**config.mk**
```make
export PLATFORM = ihp-sg13g2
export DESIGN_NAME = mandelbrot_iter_ctrl_flat
export DESIGN_NICKNAME = d
export VERILOG_FILES = /design/src/rtl/mandelbrot_iter_ctrl_if.sv /design/src/rtl/mandelbrot_iter_ctrl.sv /design/src/flat_wrapper.sv
export SDC_FILE = /design/constraint.sdc
export NUM_CORES = 1
export LEC_CHECK = 0
export BUFFER_PORTS_ARGS = -buffer_cell sg13g2_buf_2
export CAP_MARGIN = 15
export CELL_PAD_IN_SITES_DETAIL_PLACEMENT = 0
export CELL_PAD_IN_SITES_GLOBAL_PLACEMENT = 1
export CORE_AREA = 25 25 134 137
export DETAILED_ROUTE_END_ITERATION = 12
export DIE_AREA = 0 0 159 162
export HOLD_SLACK_MARGIN = 0.15
export PLACE_DENSITY_LB_ADDON = 0.1
export SYNTH_ARGS = -nofsm -noshare
export SYNTH_HDL_FRONTEND = slang
export SYNTH_SLANG_ARGS = --single-unit
```
**constraint.sdc**
```tcl
create_clock -name clk -period 1.2 [get_ports clk]
set_input_delay 0.06 -clock clk [delete_from_list [all_inputs] [get_ports clk]]
set_output_delay 0.06 -clock clk [all_outputs]
set_load 0.01 [all_outputs]
```
**src/rtl/mandelbrot_iter_ctrl_if.sv**
```systemverilog
// Bundle of the point-in, ALU and result-out signals of the Mandelbrot
// iteration controller. The slave view is the controller itself. The master
// view is whatever surrounds it: the point source, the combinational ALU and
// the pixel/colour stage.
interface mandelbrot_iter_ctrl_if #(
    parameter int WIDTH      = 8,
    parameter int ITER_WIDTH = 6
);
    // point input
    logic                  in_valid;
    logic                  in_ready;
    logic [WIDTH-1:0]      in_cr;
    logic [WIDTH-1:0]      in_ci;
    logic [ITER_WIDTH-1:0] max_iter;
    // ALU operands (registered) and ALU results (combinational)
    logic [WIDTH-1:0]      alu_cr;
    logic [WIDTH-1:0]      alu_ci;
    logic [WIDTH-1:0]      alu_zr;
    logic [WIDTH-1:0]      alu_zi;
    logic [WIDTH-1:0]      alu_zr_next;
    logic [WIDTH-1:0]      alu_zi_next;
    logic                  alu_size;
    logic                  alu_overflow;
    // result output
    logic                  out_valid;
    logic                  out_ready;
    logic [ITER_WIDTH-1:0] out_iter;
    logic                  out_escaped;

    modport slave (
        input  in_valid, in_cr, in_ci, max_iter,
        input  alu_zr_next, alu_zi_next, alu_size, alu_overflow,
        input  out_ready,
        output in_ready, alu_cr, alu_ci, alu_zr, alu_zi,
        output out_valid, out_iter, out_escaped
    );

    modport master (
        output in_valid, in_cr, in_ci, max_iter,
        output alu_zr_next, alu_zi_next, alu_size, alu_overflow,
        output out_ready,
        input  in_ready, alu_cr, alu_ci, alu_zr, alu_zi,
        input  out_valid, out_iter, out_escaped
    );
endinterface

```
**src/rtl/mandelbrot_iter_ctrl.sv**
```systemverilog
// Mandelbrot iteration sequencer. It takes one point c at a time and drives
// the external single-step ALU from registered z and c. The ALU result is fed
// back into z once per cycle. The controller stops on escape (size or
// overflow) or when the count reaches the latched limit, then holds the
// result until the colour stage accepts it.
module mandelbrot_iter_ctrl #(
    parameter int WIDTH      = 8,
    parameter int ITER_WIDTH = 6
) (
    input  logic                   clk,
    input  logic                   rst_n,
    mandelbrot_iter_ctrl_if.slave  bus
);

    typedef enum logic [1:0] {
        IDLE = 2'd0,
        ITER = 2'd1,
        DONE = 2'd2
    } state_t;

    state_t                state;
    logic [ITER_WIDTH-1:0] iter;
    logic [ITER_WIDTH-1:0] limit;
    logic [WIDTH-1:0]      cr_q, ci_q, zr_q, zi_q;
    logic [ITER_WIDTH-1:0] out_iter_q;
    logic                  out_escaped_q;
    logic                  in_ready_q;
    logic                  out_valid_q;

    // Pixel FSM. The handshake flags are registered alongside the state.
    // Escape takes priority over the limit check, so a point that escapes
    // on its last allowed step still reports as escaped.
    always_ff @(posedge clk) begin
        if (!rst_n) begin
            state         <= IDLE;
            iter          <= '0;
            limit         <= '0;
            cr_q          <= '0;
            ci_q          <= '0;
            zr_q          <= '0;
            zi_q          <= '0;
            out_iter_q    <= '0;
            out_escaped_q <= 1'b0;
            in_ready_q    <= 1'b1;
            out_valid_q   <= 1'b0;
        end else begin
            case (state)
                IDLE: begin
                    if (bus.in_valid) begin
                        cr_q       <= bus.in_cr;
                        ci_q       <= bus.in_ci;
                        limit      <= bus.max_iter;
                        zr_q       <= '0;
                        zi_q       <= '0;
                        iter       <= '0;
                        in_ready_q <= 1'b0;
                        state      <= ITER;
                    end
                end
                ITER: begin
                    if (bus.alu_size || bus.alu_overflow) begin
                        out_escaped_q <= 1'b1;
                        out_iter_q    <= iter;
                        out_valid_q   <= 1'b1;
                        state         <= DONE;
                    end else if (iter == limit) begin
                        out_escaped_q <= 1'b0;
                        out_iter_q    <= iter;
                        out_valid_q   <= 1'b1;
                        state         <= DONE;
                    end else begin
                        // iter < limit here, so the increment cannot wrap
                        zr_q <= bus.alu_zr_next;
                        zi_q <= bus.alu_zi_next;
                        iter <= iter + 1'b1;
                    end
                end
                DONE: begin
                    // no new point in the handshake cycle; IDLE accepts next
                    if (bus.out_ready) begin
                        out_valid_q <= 1'b0;
                        in_ready_q  <= 1'b1;
                        state       <= IDLE;
                    end
                end
                default: begin
                    out_valid_q <= 1'b0;
                    in_ready_q  <= 1'b1;
                    state       <= IDLE;
                end
            endcase
        end
    end

    assign bus.in_ready    = in_ready_q;
    assign bus.out_valid   = out_valid_q;
    assign bus.out_iter    = out_iter_q;
    assign bus.out_escaped = out_escaped_q;
    assign bus.alu_cr      = cr_q;
    assign bus.alu_ci      = ci_q;
    assign bus.alu_zr      = zr_q;
    assign bus.alu_zi      = zi_q;

endmodule

```
**src/flat_wrapper.sv**
```systemverilog
// flat-port wrapper written by rule: the top's interface ports become plain ports
module mandelbrot_iter_ctrl_flat 
#(
    parameter int WIDTH      = 8,
    parameter int ITER_WIDTH = 6
)
  (clk, rst_n, bus_in_valid, bus_in_cr, bus_in_ci, bus_max_iter, bus_alu_zr_next, bus_alu_zi_next, bus_alu_size, bus_alu_overflow, bus_out_ready, bus_in_ready, bus_alu_cr, bus_alu_ci, bus_alu_zr, bus_alu_zi, bus_out_valid, bus_out_iter, bus_out_escaped);
  mandelbrot_iter_ctrl_if #(.WIDTH(WIDTH), .ITER_WIDTH(ITER_WIDTH)) bus_i ();
  input  logic clk;
  input  logic rst_n;
  input wire logic [$bits(bus_i.in_valid)-1:0] bus_in_valid;
  input wire logic [$bits(bus_i.in_cr)-1:0] bus_in_cr;
  input wire logic [$bits(bus_i.in_ci)-1:0] bus_in_ci;
  input wire logic [$bits(bus_i.max_iter)-1:0] bus_max_iter;
  input wire logic [$bits(bus_i.alu_zr_next)-1:0] bus_alu_zr_next;
  input wire logic [$bits(bus_i.alu_zi_next)-1:0] bus_alu_zi_next;
  input wire logic [$bits(bus_i.alu_size)-1:0] bus_alu_size;
  input wire logic [$bits(bus_i.alu_overflow)-1:0] bus_alu_overflow;
  input wire logic [$bits(bus_i.out_ready)-1:0] bus_out_ready;
  output wire logic [$bits(bus_i.in_ready)-1:0] bus_in_ready;
  output wire logic [$bits(bus_i.alu_cr)-1:0] bus_alu_cr;
  output wire logic [$bits(bus_i.alu_ci)-1:0] bus_alu_ci;
  output wire logic [$bits(bus_i.alu_zr)-1:0] bus_alu_zr;
  output wire logic [$bits(bus_i.alu_zi)-1:0] bus_alu_zi;
  output wire logic [$bits(bus_i.out_valid)-1:0] bus_out_valid;
  output wire logic [$bits(bus_i.out_iter)-1:0] bus_out_iter;
  output wire logic [$bits(bus_i.out_escaped)-1:0] bus_out_escaped;
  assign bus_i.in_valid = bus_in_valid;
  assign bus_i.in_cr = bus_in_cr;
  assign bus_i.in_ci = bus_in_ci;
  assign bus_i.max_iter = bus_max_iter;
  assign bus_i.alu_zr_next = bus_alu_zr_next;
  assign bus_i.alu_zi_next = bus_alu_zi_next;
  assign bus_i.alu_size = bus_alu_size;
  assign bus_i.alu_overflow = bus_alu_overflow;
  assign bus_i.out_ready = bus_out_ready;
  assign bus_in_ready = bus_i.in_ready;
  assign bus_alu_cr = bus_i.alu_cr;
  assign bus_alu_ci = bus_i.alu_ci;
  assign bus_alu_zr = bus_i.alu_zr;
  assign bus_alu_zi = bus_i.alu_zi;
  assign bus_out_valid = bus_i.out_valid;
  assign bus_out_iter = bus_i.out_iter;
  assign bus_out_escaped = bus_i.out_escaped;
  mandelbrot_iter_ctrl #(.WIDTH(WIDTH), .ITER_WIDTH(ITER_WIDTH)) u_core (.clk(clk), .rst_n(rst_n), .bus(bus_i));
endmodule
```
==> results of run 1 <==
## synth_stat cells, types with 2 or more instances
cell / n
a21o_1: 4
a21oi_1: 28
a22oi_1: 3
and2_1: 2
buf_1: 16
buf_2: 3
buf_4: 2
buf_8: 2
dfrbpq_1: 55
inv_1: 2
nand2_1: 51
nand2b_1: 5
nand3_1: 8
nand4_1: 16
nor2_1: 5
nor3_1: 5
o21ai_1: 49
or2_1: 5
xor2_1: 6
## metrics by stage
step	util, %	setup WS [ns]	power (mW)	hold WS [ns]
global placement	50.18	0.07058	3.158	0.2270
CTS	56.82	0.01460	3.900	0.1680
global route	57.35	-0.009762	4.068	0.1683
detailed placement	50.18	0.03459	3.161	0.2326
finish	57.35	0.05942	3.895	0.1755
floorplan	-	0.2201	2.964	0.1606
## worst min-delay path: cells and delay by family
kind,cells,cell delay [ns]
AO/OA/AOI/OAI,1,0.08
AND/OR/NAND/NOR,2,0.15
buffers and inverters,1,0.06
## worst max path at each step
stage	start	slack (ns)	to	depth (start not counted)
finish	u_core.iter[0]$_SDFFE_PN0P_	0.06	u_core.bus.out_escaped$_SDFFE_PN0P_	8
global route	u_core.limit[0]$_SDFFE_PN0P_	-0.01	u_core.bus.out_escaped$_SDFFE_PN0P_	8
CTS	u_core.iter[3]$_SDFFE_PN0P_	0.01	u_core.bus.out_iter[3]$_SDFFE_PN0P_	5
detailed placement	u_core.iter[3]$_SDFFE_PN0P_	0.03	u_core.bus.out_iter[3]$_SDFFE_PN0P_	6
global placement	u_core.iter[3]$_SDFFE_PN0P_	0.07	u_core.bus.out_iter[3]$_SDFFE_PN0P_	6
floorplan	u_core.iter[2]$_SDFFE_PN0P_	0.22	u_core.bus.alu_zi[1]$_SDFFE_PN0P_	6
## layer usage
metal   global-route usage [%]  part of all wire [%]
Metal5                       0                     0
Metal4                       0                  0.67
Metal3                   9.030                    44
Metal2                   15.53                    56
## power by group through the flow
stage | registers (mW) | clock network, mW | logic (mW)
after floorplan | 2.68 | 0 | 0.287
after global placement | 2.67 | 0 | 0.492
after detailed placement | 2.67 | 0 | 0.493
after CTS | 2.63 | 0.693 | 0.577
after global routing | 2.64 | 0.761 | 0.670
final | 2.63 | 0.657 | 0.604
## logic make-up (layout without fill, tap and decap cells)
group / Yosys count / count (layout) / synth area share [%]
XOR/XNOR: 6 / 6 / 1.850
AND/OR/NAND/NOR: 102 / 102 / 18.65
other: 1 / 55 / 0.1541
buffers and inverters: 25 / 182 / 4.894
flip-flops: 55 / 55 / 57.23
AO/OA/AOI/OAI: 86 / 86 / 17.22
## area by class of cell
| class | count | area [um2] |
|---|---|---|
| timing repair buffer | 170 | 1798 |
| tie | 55 | 399.2 |
| multi-input combinational | 194 | 1778 |
| sequential | 55 | 2698 |
| fill | 683 | 5071 |
| inverter | 2 | 10.89 |
| clock inverter | 1 | 5.443 |
| clock buffer | 9 | 130.6 |
## what timing repair did
action | CTS | global route
hold endpoints to repair | 44 | 0
setup buffers | 0 | 5
setup endpoints to repair | 0 | 36
hold buffers | 40 | 0
resized for setup | 0 | 9
## flip-flops by register name, indices dropped and copies added, names as in the netlist
signal	flops
u_core.iter	6
u_core.limit	6
u_core.bus.alu_ci	8
u_core.state	2
u_core.bus.alu_cr	8
u_core.bus.alu_zi	8
u_core.bus.out_escaped	1
u_core.bus.in_ready	1
u_core.bus.out_valid	1
u_core.bus.alu_zr	8
u_core.bus.out_iter	6
==> run summary, run 1 <==
STA classifies the critical path startpoint as a flip-flop. The portion of total power attributed to sequential cells came out at 67.6%. The final-report max-slew violation count came out at 0. The run finished with clean final reports. The internal power of the cells came out at 3.160 mW. The number of distinct library cells after synthesis came out at 27.

The post-detailed-placement cell area came out at slightly below 6000 um2. Once layout is complete, the cells apart from fillers number between 400 and 500. The insertion delay of the later-clocked pin in the worst-skew pair came out at ~0.24 ns. The buffers plus inverters on the worst setup path came out at 3. The worst setup path is captured at a flip-flop.

The number of placement rows is 29. The worst ir drop on vdd is 0.008273 V. The diode insertion count for antenna repair is 0. The post-synthesis average cell area came out at 17.12 um2. The setup check on the worst reg-to-reg path leaves a slack of just under 0.06 ns. The switching part of the total power came out at a little under a fifth.

The fraction of layout instances using a drive strength above 1 came out at 22.43%. The clock drives 55 sinks. Among all flip-flop cells after synthesis, the most frequent one is dfrbpq_1. The sum of routed wire length over all layers is about 11000 um. The biggest cell delay along the critical path is approximately 0.22 ns.

The sequential area share after synthesis is 57.23%. The worst-margin pin slew is roughly 0.19 ns. The cell type of the slowest stage on the worst timing path is nor4_2. The clock slew at the register clock pins of the worst setup and hold paths is ~0.05 ns.

The Metal2 wire length is between 6000 and 7000 um. The maximum fanout count along the critical path came out at 4. The CTS root buffer is buf_4. The starting DRC count in detailed routing came out at roughly 140. Along the worst hold path, the cell count comes to 4.

The final design instance area without fill is roughly 7000 um2. After synthesis, the cell types taking the most area are dfrbpq_1, o21ai_1, nand2_1, a21oi_1, nand4_1. The CTS buffer count came out at 9. Of all cell types, the one taking the most synthesized area is dfrbpq_1. The share of the cycle needed by the critical path after routing is between 90% and 100%.

The worst hold path terminates at u_core.bus.out_escaped$_SDFFE_PN0P_. The synthesized flop and latch total came out at 55. At the end of the flow, the number of nets in the layout was roughly 530. The area fraction of the dominant cell type after synthesis is 57.23%. Leaving out fill and tap cells, the most frequent cell in the layout is buf_2.

The Metal4 wire length came out at approximately 74 um. In this run the critical register-to-register path is captured at u_core.bus.out_escaped$_SDFFE_PN0P_. The length of routed Metal3 wiring is about 4800 um. The critical path data required time came out at 1.32 ns. The net switching power figure is about 0.73 mW. The critical register-to-register path startpoint is u_core.iter[0]$_SDFFE_PN0P_. The core region is 11890 um2. The tool flagged a number of max-cap violations equal to 0. The first global-routing pass estimated around 17000 um of wire. For this run, the number of Yosys warnings is 1. The combinational cell fraction of total power came out at 15.5%.

The data arrival time of the worst path came out at 1.26 ns. The highest clock rate is roughly 880 MHz. The critical path goes through xor2_1 > nor4_2 > buf_1 > a22oi_1 > buf_4 > buf_1 > a22oi_1 > nor2_1. The setup path with the least slack is of type flip-flop to flip-flop. The CTS tree is built. The largest net degree at the start of global routing came out at 9. The library cells used most frequently in the layout, excluding fill and tap cells, are buf_2, tiehi, dfrbpq_1, nand2_1, o21ai_1. The share of total power dissipated in the clock network is roughly 17%.

The vias per cell came out at 5.195. Setup repair after global routing could not meet its margin everywhere. The number of H-tree levels came out at 3. The class of the worst hold path is input pin to flip-flop.

The time the final worst path needs with I/O delays and setup is 1.141 ns. The die covers ~26000 um2. The length of the first detailed-routing pass in iterations is 4. Summed over all layers, the global routing overflow is 0. The number of max-fanout violations in the final report was 0. Setup violations remaining at the end of the flow were counted as 0. The tap cell count came out at 0. The via count of the first global-routing pass is between 2000 and 3000. The number of input and output port buffers inserted came out at 84. Counting tap cells, the placed design contains a total of ~430 instances. The number of primary I/O pins is between 80 and 90. The total standard cell area after synthesis is 4708 um2. Setup total negative slack on the finished layout was measured at 0 ns. The power per cell area came out at 571.0 nW/um2.

The count of cells along the worst register-to-register path is 8. The die span in y came out at around 160 um. The final-report hold violation count is 0. The startpoint of the lowest-slack hold path is bus_alu_overflow.

The cell count after synthesis is ~280. The leakage power total is around 350 nW. The average wire length per cell after detail routing is ~23 um. The detailed placer's ending HPWL is roughly 8500 um. Clock skew on the completed layout was measured at around 0.0053 ns. The post-detailed-route count of antenna-violating nets came out at 0. In this run the horizontal extent of the chip is roughly 160 um. The starting density of the core is about two fifths. The buffer depth of the longest clock path is 2. The congestion estimate from routability-driven global placement came to about 0.51. Measured against its own limit, the worst slew margin works out to between 90 and 100%.

The overall global routing resource usage is under 10%. Compared with the post-synthesis result, the final layout area differs by 44.86%. The total via count in the routed design is about 2500. The initial antenna violation count is 0. The kind of cell adding the most delay to the critical path is buffers and inverters.

The final routed DRC violation total came out at 0.
(Power assumes the default switching activity.)
==> run 2: changes to the inputs <==
--- a/config.mk
+++ b/config.mk
@@ -12,8 +12,9 @@
 export CORE_AREA = 25 25 134 137
 export DETAILED_ROUTE_END_ITERATION = 12
 export DIE_AREA = 0 0 159 162
-export HOLD_SLACK_MARGIN = 0.15
+export HOLD_SLACK_MARGIN = 0.12
 export PLACE_DENSITY_LB_ADDON = 0.1
+export RECOVER_POWER = 50
 export SYNTH_ARGS = -nofsm -noshare
 export SYNTH_HDL_FRONTEND = slang
 export SYNTH_SLANG_ARGS = --single-unit
==> run summary, run 2 (same netlist as run 1, synthesis figures left out) <==
Entering global routing, the biggest net connects 9 pins. The startpoint identified for the worst register-to-register timing path is u_core.iter[0]$_SDFFE_PN0P_. The sink of the worst hold path is u_core.bus.out_escaped$_SDFFE_PN0P_. The average wire length per cell after detail routing is 22.77 um. The power consumption came out at a little under 4 mW. The signed area change from the synthesized netlist to the final layout is 43.28%. The final setup skew came out at ~0.0038 ns.

The global-route wire length before repair is 17310 um. The tool flagged a number of max-cap violations equal to 0. The tightest min-delay check is of the input pin to flip-flop type. The CTS buffer count came out at 9. The relative slew slack came out at 92.42%. The detailed placer's ending HPWL came out at 8460 um. The library cells used most frequently in the layout, excluding fill and tap cells, are buf_1, tiehi, dfrbpq_1, nand2_1. The via count of the first global-routing pass came to around 2700. In the routed design, unresolved DRC markers number 0.

The startpoint of the lowest-slack hold path is bus_alu_overflow. The total via count in the routed design is around 2500. The classification of the worst setup path is flip-flop to flip-flop. The highest clock rate is a little under 900 MHz. The initial antenna violation count is 0.

The vias per cell is ~5.2. The hold slack is ~0.18 ns. The x dimension of the die is 159 um. The placed instance count came out at 431. For the pin with the worst max-slew slack, the measured transition is 0.1901 ns. The clock slew at the register clock pins of the worst setup and hold paths came out at 0.05 ns.

For the worst-skew pair, the clock arrives at the later sink with an insertion delay of roughly 0.24 ns. Counting instances, the worst hold path has a depth of 4. The worst setup path is launched from a flip-flop. The diode insertion count for antenna repair is 0. The capturing element type of the critical path is a flip-flop.

The final layout contains about 530 nets. Global routing used ~5.9% of the available tracks across all layers. The placement-stage worst setup slack came out at around 0.035 ns. The leakage power total came out at roughly 350 nW. Setup violations remaining at the end of the flow were counted as 0. The number of primary I/O pins came out at 85.

The run finished with clean final reports. The worst setup slack after layout came out at approximately 0.059 ns. The die span in y came out at roughly 160 um. The floorplan step defined a core boundary enclosing around 12000 um2.

The share of the cycle needed by the critical path after routing is a little over nine tenths. The smallest clock period supported by the final layout is computed as ~1.1 ns. The post-detailed-route count of antenna-violating nets came out at 0. Once placement finished, the instance area stood at between 5000 and 6000 um2. The fraction of layout instances using a drive strength above 1 came out at between 10 and 15%. The starting DRC count in detailed routing is 129. The pre-antenna-repair detailed-routing pass consisted of 4 iterations.

The endpoint identified for the worst register-to-register timing path is u_core.bus.out_escaped$_SDFFE_PN0P_. Data arrives at the worst endpoint at between 1 and 1.5 ns. The sum of overflow across all layers after global routing came out at 0. Along the worst path, the maximum fanout reaches 4. The clock net sink count came out at 55. The critical path data required time came out at 1.32 ns. The area of the die came out at around 26000 um2. The number of H-tree levels came out at 3. The number of placement rows is 29. The final-report hold violation count was 0. The power per cell area came out at ~570 nW/um2. Port buffering added 84 buffers.

The flow inserted 0 tap cells. Setup repair after global routing could not meet its margin everywhere. At the end of routability-driven placement, the weighted congestion stood at around 0.51. The number of max-fanout violations in the final report is 0.

The final-report max-slew violation count came out at 0. IR analysis of the VDD net gives a maximum drop of 0.007022 V. The final design instance area without fill came out at about 6700 um2. Measured in cells, the most critical reg-to-reg path has a length of 8. The final cell count without fillers is about 500.

Across all register-to-register paths, the minimum setup slack is 0.06 ns. The starting density of the core is about two fifths. The sum of routed wire length over all layers came out at 11070 um. The buffer depth of the longest clock path is 2.

The CTS root buffer is buf_4. Leaving out fill and tap cells, the most frequent cell in the layout is buf_1. TritonCTS built the clock tree.
-- run 2: cell count changes in the layout (fill, tap and decap cells not counted) --
cell   before  now
buf_2      90   49
buf_1      36   77
-- run 2: cell type report --
class,instances,area (um2)
Inverter,2,10.89
Tie cell,55,399.2
Clock inverter,1,5.443
Sequential cell,55,2698
Fill cell,693,5146
Timing Repair Buffer,170,1724
Clock buffer,9,130.6
Multi-Input combinational cell,194,1778
-- run 2: critical path: stages (launching register included) --
cell	delay [ns]
dfrbpq_2	0.20
xor2_1	0.12
nor4_2	0.22
buf_1	0.12
a22oi_1	0.06
buf_4	0.10
buf_1	0.08
a22oi_1	0.09
nor2_1	0.05
-- run 2: layer usage --
metal   part of all wire [%]  wire [um]  track usage [%]  vias up
Metal5                     0          0                0        -
Metal4                  0.75         83                0        0
Metal2                    56       6157            15.53     1134
Metal1                     -          -                -     1370
Metal3                    44       4824            9.030       22
-- run 2: how the worst max path moves through the flow --
stage,from,end,slack [ns],cells past startpoint
after floorplan,u_core.iter[2]$_SDFFE_PN0P_,u_core.bus.alu_zi[1]$_SDFFE_PN0P_,0.22,6
after global placement,u_core.iter[3]$_SDFFE_PN0P_,u_core.bus.out_iter[3]$_SDFFE_PN0P_,0.07,6
after detailed placement,u_core.iter[3]$_SDFFE_PN0P_,u_core.bus.out_iter[3]$_SDFFE_PN0P_,0.03,6
after CTS,u_core.iter[3]$_SDFFE_PN0P_,u_core.bus.out_iter[3]$_SDFFE_PN0P_,0.01,5
after global routing,u_core.limit[0]$_SDFFE_PN0P_,u_core.bus.out_escaped$_SDFFE_PN0P_,-0.01,8
final,u_core.iter[0]$_SDFFE_PN0P_,u_core.bus.out_escaped$_SDFFE_PN0P_,0.06,8
-- run 2: where the power goes --
part | switching [mW] | internal, mW | total [mW]
Sequential | 0.0361 | 2.60 | 2.63
Combinational | 0.320 | 0.270 | 0.590
Clock | 0.375 | 0.279 | 0.655
-- run 2: timing repair --
action / CTS / global route
resized for setup: 0 / 9
hold buffers: 40 / 0
setup endpoints to repair: 0 / 36
setup buffers: 0 / 5
hold endpoints to repair: 43 / 0
-- run 2: per-stage QoR --
step / util (%) / TNS, ns
after floorplan: - / 0
after global placement: 50.18 / 0
after detailed placement: 50.18 / 0
after CTS: 56.82 / 0
after global routing: 56.73 / -0.01337
final: 56.73 / 0
==> run 3: changes to the inputs <==
--- a/config.mk
+++ b/config.mk
@@ -14,7 +14,7 @@
 export DIE_AREA = 0 0 159 162
 export HOLD_SLACK_MARGIN = 0.12
 export PLACE_DENSITY_LB_ADDON = 0.1
-export RECOVER_POWER = 50
+export RECOVER_POWER = 25
 export SYNTH_ARGS = -nofsm -noshare
 export SYNTH_HDL_FRONTEND = slang
 export SYNTH_SLANG_ARGS = --single-unit
==> run summary, run 3 (same netlist as run 1, synthesis figures left out) <==
The flow ran to the end, and the final reports show no timing, DRC or antenna violations. The critical path is of the flip-flop to flip-flop type. The critical path data required time came out at approximately 1.3 ns.

The tightest min-delay check is of the input pin to flip-flop type. On the critical path, the stage with the largest delay is an instance of nor4_2. STA classifies the critical path startpoint as a flip-flop. The cell sitting at the root of the clock tree is a buf_4. Input and output buffers added on the ports amount to between 80 and 90.

For this run, the total global-route usage over all layers was measured as approximately 5.9%. The cell family contributing the most delay on the critical path is buffers and inverters. The number of max-fanout violations in the final report came out at 0. In this run, the combinational gates consume 15.3% of the power. Per report_power, the clock group accounts for about 17% of the total. The final routed DRC violation total came out at 0. The total overflow left after global routing is 0. The relative slew slack came out at between 90 and 100%. For this design the total switching power over the nets is approximately 0.73 mW.

After the first detailed-routing iteration, the DRC count stood at 133. The clock net sink count is 55. Together, buffers and inverters on the worst path number 3. The share of the cycle needed by the critical path after routing came out at between 90% and 100%. The top cell types in the final layout, fill and taps aside, are buf_2, buf_1, tiehi, dfrbpq_1, nand2_1. Setup repair after global routing could not meet its margin everywhere. The detailed placer's ending HPWL is ~8500 um. Leaving out fill and tap cells, the most frequent cell in the layout is buf_2. The global-route Metal3 utilization is a little under a tenth. The post-detailed-route count of antenna-violating nets is 0.

The length of the first detailed-routing pass in iterations is 4. The buffer depth of the longest clock path is 2. The die covers about 26000 um2. After detailed routing, the wire length on Metal2 is ~6000 um. Detailed routing inserted a total of about 2500 vias. Summed over all nets, wire length on Metal4 after detailed routing comes to 82 um. The weighted congestion at the end of routability-driven global placement is just over 0.5. Measured along the x axis, the die boundary spans around 160 um. The portion of total power attributed to sequential cells came out at 67.8%. After clock tree synthesis, the clock-pin slew on the worst setup and hold paths is 0.05 ns. The switching part of the total power is 18.85%. For the pin with the worst max-slew slack, the measured transition is 0.1898 ns.

The global routing stage identified its most utilized layer as Metal2. The Metal4 track demand over resource in global routing is 0%. The average wire length per cell after detail routing is between 20 and 25 um. The data arrival time of the worst path is approximately 1.3 ns. The power per cell area came out at roughly 570 nW/um2. The signed area change from the synthesized netlist to the final layout came out at 44.01%. The time the final worst path needs with I/O delays and setup came out at about 1.1 ns.

The critical path goes through xor2_1 > nor4_2 > buf_1 > a22oi_1 > buf_4 > buf_1 > a22oi_1 > nor2_1. The number of nets in the layout is ~530. The final-report hold violation count came out at 0. TritonCTS built the clock tree. The via count of the first global-routing pass came out at ~2700. The length of routed Metal3 wiring is 4818 um.

The tap cell count came out at 0. The largest single stage delay on the critical path is ~0.22 ns. The internal power of the cells is ~3.2 mW. Entering global routing, the biggest net connects 9 pins. The initial antenna violation count is 0. The leakage power total is between 300 and 400 nW. Counting tap cells, the placed design contains a total of around 430 instances.

Across the run, the number of max-cap violations was 0. The starting density of the core came out at 39.59%. The capturing element type of the critical path is a flip-flop.

The setup-violating endpoint count in the final report came out at 0. The CTS buffer count came out at 9. The floorplan has 29 rows. The number of primary I/O pins came out at 85. The fraction of layout instances using a drive strength above 1 is 17.90%.

The insertion delay of the later-clocked pin in the worst-skew pair is roughly 0.24 ns. The die span in y is ~160 um. The final-report max-slew violation count came out at 0. For this run, the share of the core covered by cells in the final layout is 57.02%. The number of H-tree levels is 3. The maximum fanout count along the critical path is 4. The final setup skew is between 0.004 and 0.005 ns. Static timing analysis puts the maximum clock frequency at around 900 MHz. The vias per cell is around 5.2. The diode insertion count for antenna repair came out at 0. The global-route wire length before repair is about 17000 um. The Metal2 global-route usage is around 16%.

After filler insertion, the fill cell instance count of the layout stands at slightly below 700. Once layout is complete, the cells apart from fillers number slightly below 500. The worst-case IR drop observed on VDD is a little over 0.007 V.

The region available for standard cell placement spans between 10000 and 15000 um2. The sum of routed wire length over all layers is around 11000 um.
-- run 3: cell types whose count changed in the layout (fill, tap and decap cells not counted) --
cell   previous run  this run
buf_1            77        58
buf_2            49        68
-- run 3: path summary, 6_finish.rpt --
kind / from / end / slack [ns] / cells after the start
hold reg to reg: u_core.bus.out_iter[4]$_SDFFE_PN0P_ / u_core.bus.out_iter[4]$_SDFFE_PN0P_ / 0.29 / 2
setup reg to reg: u_core.iter[0]$_SDFFE_PN0P_ / u_core.bus.out_escaped$_SDFFE_PN0P_ / 0.06 / 8
setup / recovery: u_core.iter[0]$_SDFFE_PN0P_ / u_core.bus.out_escaped$_SDFFE_PN0P_ / 0.06 / 8
hold / removal: bus_alu_overflow / u_core.bus.out_escaped$_SDFFE_PN0P_ / 0.18 / 4
-- run 3: power by group through the flow --
| stage | Combinational, mW | Sequential, mW | Clock [mW] |
|---|---|---|---|
| after global placement | 0.492 | 2.67 | 0 |
| after floorplan | 0.287 | 2.68 | 0 |
| after detailed placement | 0.493 | 2.67 | 0 |
| final | 0.596 | 2.63 | 0.656 |
| after CTS | 0.577 | 2.63 | 0.693 |
| after global routing | 0.662 | 2.64 | 0.761 |
-- run 3: repair_timing --
action,4_1_cts,5_1_grt
hold endpoints to repair,43,0
hold buffers,40,0
gates resized for setup,0,9
setup buffers,0,5
setup endpoints to repair,0,36
-- run 3: per-stage QoR --
| stage | area, um2 | setup TNS [ns] | total power, mW | hold WS, ns | setup WS [ns] |
|---|---|---|---|---|---|
| floorplan | 5100 | 0 | 2.964 | 0.1606 | 0.2201 |
| global placement | 5968 | 0 | 3.158 | 0.2270 | 0.07058 |
| detailed placement | 5968 | 0 | 3.161 | 0.2326 | 0.03459 |
| CTS | 6757 | 0 | 3.900 | 0.1680 | 0.01460 |
| global route | 6780 | -0.01337 | 4.060 | 0.1682 | -0.009762 |
| finish | 6780 | 0 | 3.885 | 0.1754 | 0.06038 |
-- run 3: cell type report --
class	instances	area, um2	area share, %
repair buffers	170	1758	25.93
inverters	2	10.89	0.1606
flip-flops and latches	55	2698	39.79
multi-input cells	194	1778	26.22
tie cells	55	399.2	5.887
clock inverters	1	5.443	0.08028
clock buffers	9	130.6	1.927
-- run 3: tightest hold or removal path: stages --
cell	delay (ns)
buf_2	0.06
or2_1	0.09
a22oi_1	0.08
nor2_1	0.06
-- run 3: routing by layer --
metal   part of all wire (%)  vias to the layer above
Metal2                    56                     1120
Metal3                    44                       23
Metal5                     0                        -
Metal1                     -                     1370
Metal4                  0.74                        0
